===== config.mk =====
export PLATFORM = asap7
export DESIGN_NAME = engine_scheduler
export DESIGN_NICKNAME = d
export VERILOG_FILES = /design/src/rtl/sched_pkg.sv /design/src/rtl/rr_arbiter.sv /design/src/rtl/engine_scheduler.sv
export SDC_FILE = /design/constraint.sdc
export NUM_CORES = 1
export LEC_CHECK = 0
export BUFFER_PORTS_ARGS = -buffer_cell BUFx2_ASAP7_75t_R
export CAP_MARGIN = 20
export CORE_ASPECT_RATIO = 0.7
export CORE_UTILIZATION = 46
export CORNER = TC
export DETAILED_ROUTE_END_ITERATION = 7
export HOLD_SLACK_MARGIN = 15.0
export PLACE_DENSITY = 0.68
export SYNTH_ARGS = -nofsm -noshare
export SYNTH_HDL_FRONTEND = slang
export SYNTH_SLANG_ARGS = --single-unit

===== constraint.sdc =====
# times in ps, capacitances in fF
create_clock -name clk -period 870 [get_ports clk]
set_clock_uncertainty 20 [all_clocks]
set_input_delay 0 -clock clk [delete_from_list [all_inputs] [get_ports clk]]
set_output_delay 0 -clock clk [all_outputs]
set_load 0.5 [all_outputs]

===== src/rtl/sched_pkg.sv =====
// Shared types and helpers for the FFT/FIR engine scheduler.
package sched_pkg;

    typedef enum logic [1:0] {
        IDLE = 2'd0,
        RUN  = 2'd1,
        HOLD = 2'd2
    } sched_state_t;

    localparam logic [1:0] MODE_FFT = 2'b00;
    localparam logic [1:0] MODE_FIR = 2'b01;

    function automatic logic mode_legal(input logic [1:0] mode);
        return (mode == MODE_FFT) || (mode == MODE_FIR);
    endfunction

endpackage


===== src/rtl/rr_arbiter.sv =====
// Combinational round-robin pick: first asserted request at or after the pointer, wrapping.
module rr_arbiter
    import sched_pkg::*;
#(
    parameter  int NREQ    = 2,
    localparam int OWNER_W = $clog2(NREQ)
) (
    input  logic [NREQ-1:0]    i_req,
    input  logic [OWNER_W-1:0] i_ptr,
    output logic [OWNER_W-1:0] o_win,
    output logic               o_any
);

    int w_idx;

    always_comb begin
        o_any = 1'b0;
        o_win = '0;
        w_idx = 0;
        for (int k = 0; k < NREQ; k++) begin
            w_idx = int'(i_ptr) + k;
            if (w_idx >= NREQ) begin
                w_idx = w_idx - NREQ;
            end
            if (!o_any && i_req[w_idx[OWNER_W-1:0]]) begin
                o_any = 1'b1;
                o_win = w_idx[OWNER_W-1:0];
            end
        end
    end

endmodule


===== src/rtl/engine_scheduler.sv =====
// Round-robin owner of the shared FFT/FIR engines: grant, start, done/timeout watch, result hold.
// Define SCHED_STATS_EN to add saturating job statistics counters.
module engine_scheduler
    import sched_pkg::*;
#(
    parameter  int NREQ           = 2,
    parameter  int TIMEOUT_CYCLES = 4096,
    localparam int OWNER_W        = $clog2(NREQ)
) (
    input  logic                 clk,
    input  logic                 rstb,
    input  logic [NREQ-1:0]      req_valid,
    input  logic [2*NREQ-1:0]    req_mode,
    output logic [NREQ-1:0]      req_grant,
    output logic [NREQ-1:0]      job_done,
    output logic [NREQ-1:0]      job_err,
    input  logic [NREQ-1:0]      job_release,
    output logic                 fft_start,
    output logic                 fir_start,
    input  logic                 fft_done,
    input  logic                 fir_done,
    output logic                 engine_abort,
    output logic                 busy,
    output logic [OWNER_W-1:0]   owner
`ifdef SCHED_STATS_EN
    ,
    input  logic                 stat_clr,
    output logic [15:0]          stat_fft_jobs,
    output logic [15:0]          stat_fir_jobs,
    output logic [15:0]          stat_err_jobs
`endif
);

    localparam int              CNT_W    = $clog2(TIMEOUT_CYCLES);
    localparam logic [CNT_W-1:0] CNT_LAST = CNT_W'(TIMEOUT_CYCLES - 1);

    sched_state_t       r_state, w_state_nxt;
    logic [OWNER_W-1:0] r_ptr, w_ptr_nxt;
    logic [OWNER_W-1:0] r_owner, w_owner_nxt;
    logic [1:0]         r_mode, w_mode_nxt;
    logic [CNT_W-1:0]   r_cnt, w_cnt_nxt;
    logic [NREQ-1:0]    r_grant, r_done, r_err;
    logic [NREQ-1:0]    w_grant_nxt, w_done_nxt, w_err_nxt;
    logic               r_fft_start, r_fir_start, r_abort, r_busy;
    logic               w_fft_nxt, w_fir_nxt, w_abort_nxt;

    logic               w_any;
    logic [OWNER_W-1:0] w_win;
    logic [1:0]         w_win_mode;
    logic [NREQ-1:0]    w_win_oh, w_owner_oh;
    logic [OWNER_W-1:0] w_win_inc, w_owner_inc;
    logic               w_take, w_legal, w_eng_done, w_timeout, w_release;

    rr_arbiter #(.NREQ(NREQ)) u_arb (
        .i_req (req_valid),
        .i_ptr (r_ptr),
        .o_win (w_win),
        .o_any (w_any)
    );

    always_comb begin
        w_win_mode = MODE_FFT;
        w_win_oh   = '0;
        w_owner_oh = '0;
        for (int i = 0; i < NREQ; i++) begin
            if (w_win == OWNER_W'(i)) begin
                w_win_mode  = req_mode[2*i +: 2];
                w_win_oh[i] = 1'b1;
            end
            if (r_owner == OWNER_W'(i)) begin
                w_owner_oh[i] = 1'b1;
            end
        end
    end

    assign w_win_inc   = (w_win == OWNER_W'(NREQ - 1)) ? '0 : w_win + 1'b1;
    assign w_owner_inc = (r_owner == OWNER_W'(NREQ - 1)) ? '0 : r_owner + 1'b1;
    // The cycle right after any grant is never a grant cycle, keeping a one-cycle gap.
    assign w_take      = (r_state == IDLE) && w_any && (r_grant == '0);
    assign w_legal     = mode_legal(w_win_mode);
    assign w_eng_done  = (r_mode == MODE_FFT) ? fft_done : fir_done;
    assign w_timeout   = (r_cnt == CNT_LAST);
    assign w_release   = |(job_release & w_owner_oh);

    always_ff @(posedge clk or negedge rstb) begin
        if (!rstb) begin
            r_state <= IDLE;
        end else begin
            r_state <= w_state_nxt;
        end
    end

    always_comb begin
        w_state_nxt = r_state;
        case (r_state)
            IDLE: if (w_take && w_legal) w_state_nxt = RUN;
            RUN: begin
                if (w_eng_done) begin
                    w_state_nxt = HOLD;
                end else if (w_timeout) begin
                    w_state_nxt = IDLE;
                end
            end
            HOLD:    if (w_release) w_state_nxt = IDLE;
            default: w_state_nxt = IDLE;
        endcase
    end

    always_comb begin
        w_grant_nxt = '0;
        w_done_nxt  = '0;
        w_err_nxt   = '0;
        w_fft_nxt   = 1'b0;
        w_fir_nxt   = 1'b0;
        w_abort_nxt = 1'b0;
        w_ptr_nxt   = r_ptr;
        w_owner_nxt = r_owner;
        w_mode_nxt  = r_mode;
        w_cnt_nxt   = '0;
        case (r_state)
            IDLE: begin
                if (w_take) begin
                    w_grant_nxt = w_win_oh;
                    if (w_legal) begin
                        w_owner_nxt = w_win;
                        w_mode_nxt  = w_win_mode;
                        w_fft_nxt   = (w_win_mode == MODE_FFT);
                        w_fir_nxt   = (w_win_mode == MODE_FIR);
                    end else begin
                        w_err_nxt = w_win_oh;
                        w_ptr_nxt = w_win_inc;
                    end
                end
            end
            RUN: begin
                // Done takes priority over a timeout landing in the same cycle.
                if (w_eng_done) begin
                    w_done_nxt = w_owner_oh;
                end else if (w_timeout) begin
                    w_abort_nxt = 1'b1;
                    w_err_nxt   = w_owner_oh;
                    w_ptr_nxt   = w_owner_inc;
                    w_owner_nxt = '0;
                end else begin
                    w_cnt_nxt = r_cnt + 1'b1;
                end
            end
            HOLD: begin
                if (w_release) begin
                    w_ptr_nxt   = w_owner_inc;
                    w_owner_nxt = '0;
                end
            end
            default: begin
                w_owner_nxt = '0;
            end
        endcase
    end

    always_ff @(posedge clk or negedge rstb) begin
        if (!rstb) begin
            r_ptr       <= '0;
            r_owner     <= '0;
            r_mode      <= MODE_FFT;
            r_cnt       <= '0;
            r_grant     <= '0;
            r_done      <= '0;
            r_err       <= '0;
            r_fft_start <= 1'b0;
            r_fir_start <= 1'b0;
            r_abort     <= 1'b0;
            r_busy      <= 1'b0;
        end else begin
            r_ptr       <= w_ptr_nxt;
            r_owner     <= w_owner_nxt;
            r_mode      <= w_mode_nxt;
            r_cnt       <= w_cnt_nxt;
            r_grant     <= w_grant_nxt;
            r_done      <= w_done_nxt;
            r_err       <= w_err_nxt;
            r_fft_start <= w_fft_nxt;
            r_fir_start <= w_fir_nxt;
            r_abort     <= w_abort_nxt;
            r_busy      <= (w_state_nxt != IDLE);
        end
    end

    assign req_grant    = r_grant;
    assign job_done     = r_done;
    assign job_err      = r_err;
    assign fft_start    = r_fft_start;
    assign fir_start    = r_fir_start;
    assign engine_abort = r_abort;
    assign busy         = r_busy;
    assign owner        = r_owner;

`ifdef SCHED_STATS_EN
    logic [15:0] r_stat_fft, r_stat_fir, r_stat_err;
    logic        w_fft_evt, w_fir_evt, w_err_evt;

    assign w_fft_evt = (r_state == RUN) && w_eng_done && (r_mode == MODE_FFT);
    assign w_fir_evt = (r_state == RUN) && w_eng_done && (r_mode == MODE_FIR);
    assign w_err_evt = |w_err_nxt;

    always_ff @(posedge clk or negedge rstb) begin
        if (!rstb) begin
            r_stat_fft <= '0;
            r_stat_fir <= '0;
            r_stat_err <= '0;
        end else if (stat_clr) begin
            r_stat_fft <= '0;
            r_stat_fir <= '0;
            r_stat_err <= '0;
        end else begin
            if (w_fft_evt && (r_stat_fft != 16'hFFFF)) r_stat_fft <= r_stat_fft + 16'd1;
            if (w_fir_evt && (r_stat_fir != 16'hFFFF)) r_stat_fir <= r_stat_fir + 16'd1;
            if (w_err_evt && (r_stat_err != 16'hFFFF)) r_stat_err <= r_stat_err + 16'd1;
        end
    end

    assign stat_fft_jobs = r_stat_fft;
    assign stat_fir_jobs = r_stat_fir;
    assign stat_err_jobs = r_stat_err;
`endif

endmodule

==> results of run 1 <==
kinds of logic after synthesis:
kind of cell	share of synthesized area (%)
simple gates	27.4
flops	51.9
buf+inv	5.34
compound gates	11.3
xor+xnor	3.92
other cells	0.214
worst paths after layout:
kind                            from           to  slack [ps]  depth (start not counted)
min in group clk            fft_done  job_done[0]          19                          6
max                         r_cnt[0]        owner         528                          6
max in group asynchronous       rstb        owner         781                          6
min reg2reg                r_mode[1]    r_mode[1]          44                          1
max reg2reg                 r_cnt[0]        owner         528                          6
min                             rstb    fir_start          16                          6
stage by stage:
stage	power, mW	hold slack (ps)	utilization (%)	instances	area, um^2
4_1_cts	0.129	17.6	64.4	269	27.6
2_1_floorplan	0.0922	-41.2	-	165	21.7
6_report	0.130	15.9	64.4	269	27.6
5_1_grt	0.134	19.7	64.4	269	27.6
3_5_place_dp	0.102	4.06	56.5	224	24.2
3_3_place_gp	0.101	4.27	56.5	224	24.2
power groups by stage:
stage          sequential (mW)  combinational [mW]  clock, mW
2_1_floorplan           0.0415              0.0507          0
3_3_place_gp            0.0454              0.0561          0
3_5_place_dp            0.0455              0.0568          0
4_1_cts                 0.0445              0.0661     0.0185
5_1_grt                 0.0450              0.0700     0.0193
6_report                0.0446              0.0670     0.0182
layout make-up:
cell class / instances / area (um^2) / area share, %
Inverter: 20 / 0.875 / 3.17
Tap cell: 40 / 1.17 / 4.23
Tie cell: 28 / 1.22 / 4.44
Sequential cell: 28 / 10.6 / 38.5
Timing Repair Buffer: 63 / 4.59 / 16.6
Clock buffer: 4 / 0.394 / 1.43
Multi-Input combinational cell: 86 / 8.72 / 31.6
layout by cell type, fill, tap and decap left out:
master       instances
AND3x1              16
OR4x1                3
XOR2x2               5
AOI21x1              2
OAI21x1              4
OR5x2                1
OA21x2               4
AND2x2              10
AO32x1               3
OR2x2                5
OA31x2               1
AOI22x1              1
AND5x1               1
OR3x2                1
INVx1               20
TIEHIx1             28
NAND2x1             10
OR5x1                1
OA211x2              2
BUFx8                1
NOR2x1               8
BUFx2               66
OR2x4                1
DFFASRHQNx1         28
AO21x1               3
NOR3x1               1
OR3x1                3
sequential cells by signal, summed over array words and instances (netlist names), 2 cells and up:
register,count
job_done,2
job_err,2
r_cnt,12
r_mode,2
r_state,2
req_grant,2
routing by layer:
| metal | track usage [%] | vias to the layer above | routed length (um) | share of wire (%) |
|---|---|---|---|---|
| M3 | 14.4 | 111 | 200 | 51 |
| M2 | 14.3 | 839 | 133 | 34 |
| M7 | 0 | - | 0 | 0 |
| M5 | 2.10 | 0 | 14 | 3.5 |
| M6 | 0 | 0 | 0 | 0 |
| M4 | 2.48 | 19 | 47 | 12 |
| M1 | - | 609 | - | - |
worst register-to-register path, stage by stage (launching register included):
cell and delay (ps):
DFFASRHQNx1 83, OR5x2 73, OR3x2 50, OA21x2 31
OR4x1 37, AO32x1 30, BUFx2 19
timing repair:
action | in CTS | in global routing
hold buffers | 41 | 0
endpoints found under the setup margin | 0 | 0
endpoints found under the hold margin | 48 | 0
gates resized for setup | 0 | 0
==> qor.yml, run 1 <==
status: "finished clean"
syn_to_final_growth_pct: 34.8
clk_pin_slew_worst_paths_ps: 44
worst_pin_slew_ps: 122
yosysWarnings: 1
drt-initial-drc-count: 23
nFillCells: 216
cts.sinks: 28
synthArstFlopShare_pct: 100
pin_count: 23
ys_seq_area_share_pct: 51.9
cp_slowest_cell: "DFFASRHQNx1"
crit_required_ps: 903
drv_cap: 0
intPower_mw: 0.0794
die_y_um: 7.58
grt_usage_pct: 6.81
dpl.hpwl_um: 278
syn_area_per_cell_um2: 0.148
yosys_register_bits: 28
fin_nets: 242
maxSlewViolCount: 0
pwr-share-clk_pct: 14.0
synth_top_area_cell: "DFFASRHQNx1"
setup_viol: 0
grt_pass1_wl_um: 657
vias: 1578
drtPass1Iterations: 2
rsz0062_at_grt: "false"
clk_latency_ps: 51
fmax_ghz: 2.93
crit_buf_inv: 1
p_sw_mw: 0.0503
yosysUniqueCellTypes: 26
fin_setup_tns_ps: 0
p_leak_nw: 18.6
synth_top_area_share_pct: 51.9
critical_path_class: "flip-flop to flip-flop"
min-delay-path-class: "primary input to async pin"
die-area_um2: 75.6
vias_per_cell: 5.87
cts_buffers: 3
coreArea_um2: 42.9
drc: 0
critical_path.endpoint_type: "flip-flop"
wire_per_inst_um: 1.47
syn-instance-count: 138
pwr-share-comb_pct: 51.6
synth_common_cells: "DFFASRHQNx1, INVx1, AND3x1"
switching_share_pct: 38.8
antenna-diode-count: 0
min_period_ps: 342
post-place-ws_ps: 551
cp_max_fo: 6
routabilityCongestion: 0.551
worstPathCellList: "OR5x2, OR3x2, OA21x2, OR4x1, AO32x1, BUFx2"
finalWorstSetupSlack_ps: 528
drt_wl_total_um: 396
h-tree-depth: 1
synth.most_common_cell: "DFFASRHQNx1"
critPathMaxStageDelay_ps: 83
drtAntennaViolNets: 0
cts_tree: "done"
clockRootBuffer: "BUFx2"
ys.flop_type: "DFFASRHQNx1"
slew_headroom_pct: 62.0
p_per_area_mw_per_mm2: 4700
hold_violations: 0
globalRouteOverflowTotal: 0
syn-cell-area_um2: 20.5
cts_setup_buffers: 0
cp_top_family: "simple AND/OR/NAND/NOR gates"
start_kind: "flip-flop"
synthTopCellsByArea: "DFFASRHQNx1, AND3x1, AND2x2"
grt_pass1_vias: 1491
drive_above_1_share_pct: 42.4
clock_path_buffers: 2
io_buffers: 22
die_w_um: 9.97
pwr-share-seq_pct: 34.4
ir_worst_vdd_mv: 1.35
grt_max_degree: 29
start_util_pct: 47.8
arrival_ps: 374
period_share_pct: 39.3
rows: 20
Power figures use the tool's default switching activity.
==> inputs of run 2 (changes only) <==
==> constraint.sdc (replaced) <==
# times in ps, capacitances in fF
create_clock -name clk -period 340 [get_ports clk]
set_clock_uncertainty 20 [all_clocks]
set_input_delay 0 -clock clk [delete_from_list [all_inputs] [get_ports clk]]
set_output_delay 0 -clock clk [all_outputs]
set_load 0.5 [all_outputs]
==> run 2 against run 1 <==
Sequential share of layout area is 0.26 points lower. Worst hold slack better by 1.5 ps. Clock-buffer cell count stayed put. Total power grew to 2.6 times the previous value. Maximum frequency is 8.5% higher. Routed wire length is 3.0% lower. Die area stayed put. Clock power grew to 2.6 times the previous value. First-iteration DRC count is 4.3% lower. Non-clock buffer count is 2 higher.
==> qor.yml, run 2 (synthesis gave the netlist of run 1 again) <==
crit_buf_inv: 0  # -1
worstPathCellList: "OR5x2, OR3x2, OA21x2, OR4x1, AO32x1"
grt_pass1_wl_um: 673  # +2.4%
vias: 1577  # -0.063%
final_cell_mix: "BUFx2, DFFASRHQNx1, TIEHIx1, INVx1, AND3x1"
globalRouteOverflowTotal: 0  # unchanged
clk_pin_slew_worst_paths_ps: 44  # about the same
arrival_ps: 345  # -29 ps
fmax_ghz: 3.18  # +8.5%
drtPass1Iterations: 3  # +1
cts.sinks: 28  # unchanged
cp_top_family: "simple AND/OR/NAND/NOR gates"
cts_buffers: 3  # unchanged
grt_pass1_vias: 1530  # +2.6%
die_y_um: 7.58  # unchanged
fin_setup_tns_ps: 0  # unchanged
timing.rr.start: "r_cnt[2]"
critical_path.endpoint_type: "flip-flop"
wire_per_inst_um: 1.42  # -3.7%
clock_path_buffers: 2  # unchanged
antenna-diode-count: 0  # unchanged
start_util_pct: 47.8  # unchanged
maxSlewViolCount: 0  # unchanged
coreArea_um2: 42.9  # unchanged
period_share_pct: 92.6  # +53 points
drt-initial-drc-count: 22  # -4.3%
pin_count: 23  # unchanged
min-delay-path-class: "primary input to async pin"
top_register: "r_cnt"
reg2reg_depth: 5  # -1
drive_above_1_share_pct: 42.9  # +0.50 points
cts_setup_buffers: 0  # unchanged
layout_commonest_cell: "BUFx2"
start_kind: "flip-flop"
r2r-end: "owner"
die-area_um2: 75.6  # unchanged
p_total_mw: 0.333  # +160%
routabilityCongestion: 0.555  # +0.78%
critical_path_class: "flip-flop to flip-flop"
clockRootBuffer: "BUFx2"
drc: 0  # unchanged
r2r_setup_slack_ps: 25  # -503 ps
hold_violations: 0  # unchanged
post-route-util_pct: 64.8  # +0.44 points
holdWs_ps: 17.3  # +1.48 ps
rows: 20  # unchanged
fin_nets: 244  # +0.83%
h-tree-depth: 1  # unchanged
min_period_ps: 315  # -26.8 ps
ir_worst_vdd_mv: 3.18  # +140%
rsz0062_at_grt: "false"
grt_usage_pct: 6.86  # +0.053 points
cts_tree: "done"
slew_headroom_pct: 62.0  # about the same
drtAntennaViolNets: 0  # unchanged
cp_slowest_cell: "DFFASRHQNx1"
worst_pin_slew_ps: 122  # -0.0725 ps
syn_to_final_growth_pct: 35.7
die_w_um: 9.97  # unchanged
cp_max_fo: 6  # unchanged
vias_per_cell: 5.82  # -0.80%
critPathMaxStageDelay_ps: 77  # -7 ps
largest_reg_flops: 12  # unchanged
setup_viol: 0  # unchanged
io_buffers: 22  # unchanged
status: "finished clean"
grt_max_degree: 29  # unchanged
drv_cap: 0  # unchanged
p_leak_nw: 19.0  # +2.3%
drt_wl_total_um: 384  # -3.0%
crit_required_ps: 370  # -532 ps
clk_latency_ps: 51  # about the same
dpl.hpwl_um: 279  # +0.18%
p_per_area_mw_per_mm2: 12000  # +160%
## run 2: cell count changes in the layout (fill, tap and decap cells not counted)
cell   change
BUFx3      +3
BUFx2      -1
## run 2: where the power goes
| part | switching, mW | internal, mW |
|---|---|---|
| combinational | 0.0819 | 0.0921 |
| sequential | 0.0181 | 0.0944 |
| clock | 0.0278 | 0.0191 |
## run 2: layer usage
metal,track usage [%],wire [um],vias up
M1,-,-,613
M2,15.7,143,846
M3,13.6,185,99
M4,2.43,40,19
M5,1.88,14,0
M6,0,0,0
M7,0,0,-
## run 2: layout make-up
class	instances	area [um^2]
clock buffers	4	0.394
fillers	220	15.1
inverters	20	0.875
multi-input cells	86	8.72
flip-flops and latches	28	10.6
well taps	40	1.17
tie cells	28	1.22
repair buffers	65	4.78
## run 2: worst max-delay path by stage
stage | startpoint | endpoint | depth (start not counted)
global placement | r_cnt[2] | r_ptr | 5
global route | r_cnt[2] | owner | 5
finish | r_cnt[2] | owner | 5
detailed placement | r_cnt[2] | owner | 5
floorplan | r_cnt[0] | owner | 5
CTS | r_cnt[2] | owner | 5
## run 2: timing repair
| item | in CTS | in global routing |
|---|---|---|
| gates resized for setup | 0 | 0 |
| endpoints found under the hold margin | 55 | 0 |
| hold buffers | 40 | 0 |
## run 2: tightest hold or removal path, stage by stage
cell   delay, ps
BUFx2         13
BUFx2         15
BUFx2         16
BUFx2         16
BUFx2         16
BUFx2         55
## run 2: metrics by stage
step	setup WS (ps)	area [um^2]	std cells
finish	25.0	27.8	271
global route	17.6	27.8	271
CTS	23.3	27.8	271
detailed placement	30.4	24.5	227
global placement	34.3	24.5	227
floorplan	30.8	21.7	165
==> inputs of run 3 (changes only) <==
--- a/config.mk
+++ b/config.mk
@@ -7,12 +7,14 @@
 export LEC_CHECK = 0
 export BUFFER_PORTS_ARGS = -buffer_cell BUFx2_ASAP7_75t_R
 export CAP_MARGIN = 20
+export CELL_PAD_IN_SITES_DETAIL_PLACEMENT = 1
+export CELL_PAD_IN_SITES_GLOBAL_PLACEMENT = 1
 export CORE_ASPECT_RATIO = 0.7
 export CORE_UTILIZATION = 46
 export CORNER = TC
 export DETAILED_ROUTE_END_ITERATION = 7
 export HOLD_SLACK_MARGIN = 15.0
-export PLACE_DENSITY = 0.68
+export PLACE_DENSITY_LB_ADDON = 0.1
 export SYNTH_ARGS = -nofsm -noshare
 export SYNTH_HDL_FRONTEND = slang
 export SYNTH_SLANG_ARGS = --single-unit
==> run 3 against run 2 <==
Via count increased by 5.8%. Critical endpoint unchanged. Critical path depth increased by 1. Sequential share of layout area about the same. Routed wire length increased by 35%. Largest cell class unchanged. Cell count increased by 0.37%. Register-to-register slack got worse by 21 ps.
==> qor.yml, run 3 (synthesis gave the netlist of run 1 again) <==
cts_buffers: 3  # unchanged
top_register: "r_cnt"
crit_required_ps: 377  # +7 ps
die-area_um2: 75.6  # unchanged
coreArea_um2: 42.9  # unchanged
die_y_um: 7.58  # unchanged
critPathMaxStageDelay_ps: 79  # +3 ps
clk_latency_ps: 54  # +2 ps
drtPass1Iterations: 3  # unchanged
h-tree-depth: 1  # unchanged
worst_pin_slew_ps: 133  # +11.1 ps
dpl.hpwl_um: 302  # +8.2%
globalRouteOverflowTotal: 0  # unchanged
fmax_ghz: 2.97  # -6.3%
layout_commonest_cell: "BUFx2"
p_leak_nw: 18.9  # -0.53%
holdBufCountCts: 41  # +2.5%
clock_path_buffers: 2  # unchanged
maxSlewViolCount: 0  # unchanged
rsz0062_at_grt: "false"
cp_slowest_cell: "DFFASRHQNx1"
clockRootBuffer: "BUFx2"
final_cell_mix: "BUFx2, DFFASRHQNx1, TIEHIx1, INVx1, AND3x1"
grt_usage_pct: 8.77  # +1.9 points
die_w_um: 9.97  # unchanged
drv_cap: 0  # unchanged
cts.sinks: 28  # unchanged
cp_max_fo: 6  # unchanged
grt_pass1_wl_um: 815  # +21%
worstPathCellList: "OR5x2, OR3x2, OA21x2, OR4x1, AO32x1, BUFx2"
holdWs_ps: 15.8  # -1.51 ps
largest_reg_flops: 12  # unchanged
pin_count: 23  # unchanged
start_util_pct: 47.8  # unchanged
wire_per_inst_um: 1.90  # +34%
io_buffers: 22  # unchanged
drive_above_1_share_pct: 43.1  # +0.25 points
cts_setup_buffers: 0  # unchanged
arrival_ps: 374  # +28 ps
antenna-diode-count: 0  # unchanged
critical_path.endpoint_type: "flip-flop"
critical_path_class: "flip-flop to flip-flop"
min_period_ps: 336  # +21.4 ps
drtAntennaViolNets: 0  # unchanged
status: "finished clean"
vias: 1668  # +5.8%
start_kind: "flip-flop"
p_total_mw: 0.337  # +1.1%
drt_wl_total_um: 517  # +35%
fin_setup_tns_ps: 0  # unchanged
vias_per_cell: 6.13  # +5.4%
clk_pin_slew_worst_paths_ps: 47  # +2 ps
period_share_pct: 98.9  # +6.3 points
setup_viol: 0  # unchanged
fin_nets: 245  # +0.41%
cts_tree: "done"
slew_headroom_pct: 58.5  # -3.5 points
ir_worst_vdd_mv: 3.54  # +12%
p_per_area_mw_per_mm2: 12100  # +1.2%
routabilityCongestion: 0.539  # -2.8%
drt-initial-drc-count: 21  # -4.5%
hold_violations: 0  # unchanged
drc: 0  # unchanged
rows: 20  # unchanged
min-delay-path-class: "primary input to async pin"
syn_to_final_growth_pct: 35.5
grt_pass1_vias: 1623  # +6.1%
cts_resized: 0  # unchanged
nFillCells: 352  # +60%
reg2reg_depth: 6  # +1
grt_max_degree: 29  # unchanged
## run 3: cell count changes in the layout (fill, tap and decap cells not counted), sizes merged
| cell | before | now |
|---|---|---|
| INV | 20 | 21 |
## run 3: worst max-delay path: cells and delay by family, from the launching register on
kind | cells | cell delay (ps)
buffers and inverters | 1 | 20
DFF | 1 | 79
and+or+nand+nor | 3 | 159
AOI/OAI and AO/OA | 2 | 62
## run 3: routing by layer
metal,routed length [um],track usage (%)
M4,43,2.53
M3,275,19.2
M6,0,0
M5,15,2.05
M7,0,0
M2,182,18.8
## run 3: through the flow
| step | area (um^2) | util, % | std cells | setup slack, ps |
|---|---|---|---|---|
| 5_1_grt | 27.7 | 64.7 | 272 | 2.16 |
| 3_5_place_dp | 24.5 | 57.1 | 227 | 28.9 |
| 4_1_cts | 27.7 | 64.7 | 272 | 12.7 |
| 6_report | 27.7 | 64.7 | 272 | 3.69 |
| 2_1_floorplan | 21.7 | - | 165 | 30.8 |
| 3_3_place_gp | 24.5 | 57.1 | 227 | 34.4 |
## run 3: final cells by class
class	instances	area, um^2	area share, %
tie cells	28	1.22	4.41
repair buffers	66	4.86	17.5
well taps	40	1.17	4.20
multi-input cells	86	8.72	31.4
flip-flops and latches	28	10.6	38.3
clock inverters	1	0.0729	0.263
inverters	20	0.875	3.15
clock buffers	3	0.219	0.788
## run 3: where the power goes
group	leakage, nW	switching [mW]	total, mW	internal, mW
clock network	0.281	0.0297	0.0402	0.0105
logic	14.4	0.0907	0.183	0.0928
registers	4.17	0.0188	0.113	0.0944
total	18.9	0.139	0.337	0.198
## run 3: worst paths after layout
path,endpoint,slack [ps],from
worst min register to register,job_done[0],44,owner
worst max register to register,owner,4,r_cnt[2]
worst max-delay path,owner,4,r_cnt[2]
min in group clk,job_done[0],18,fir_done
max in group asynchronous,owner,246,rstb
worst min-delay path,req_grant[0],16,rstb
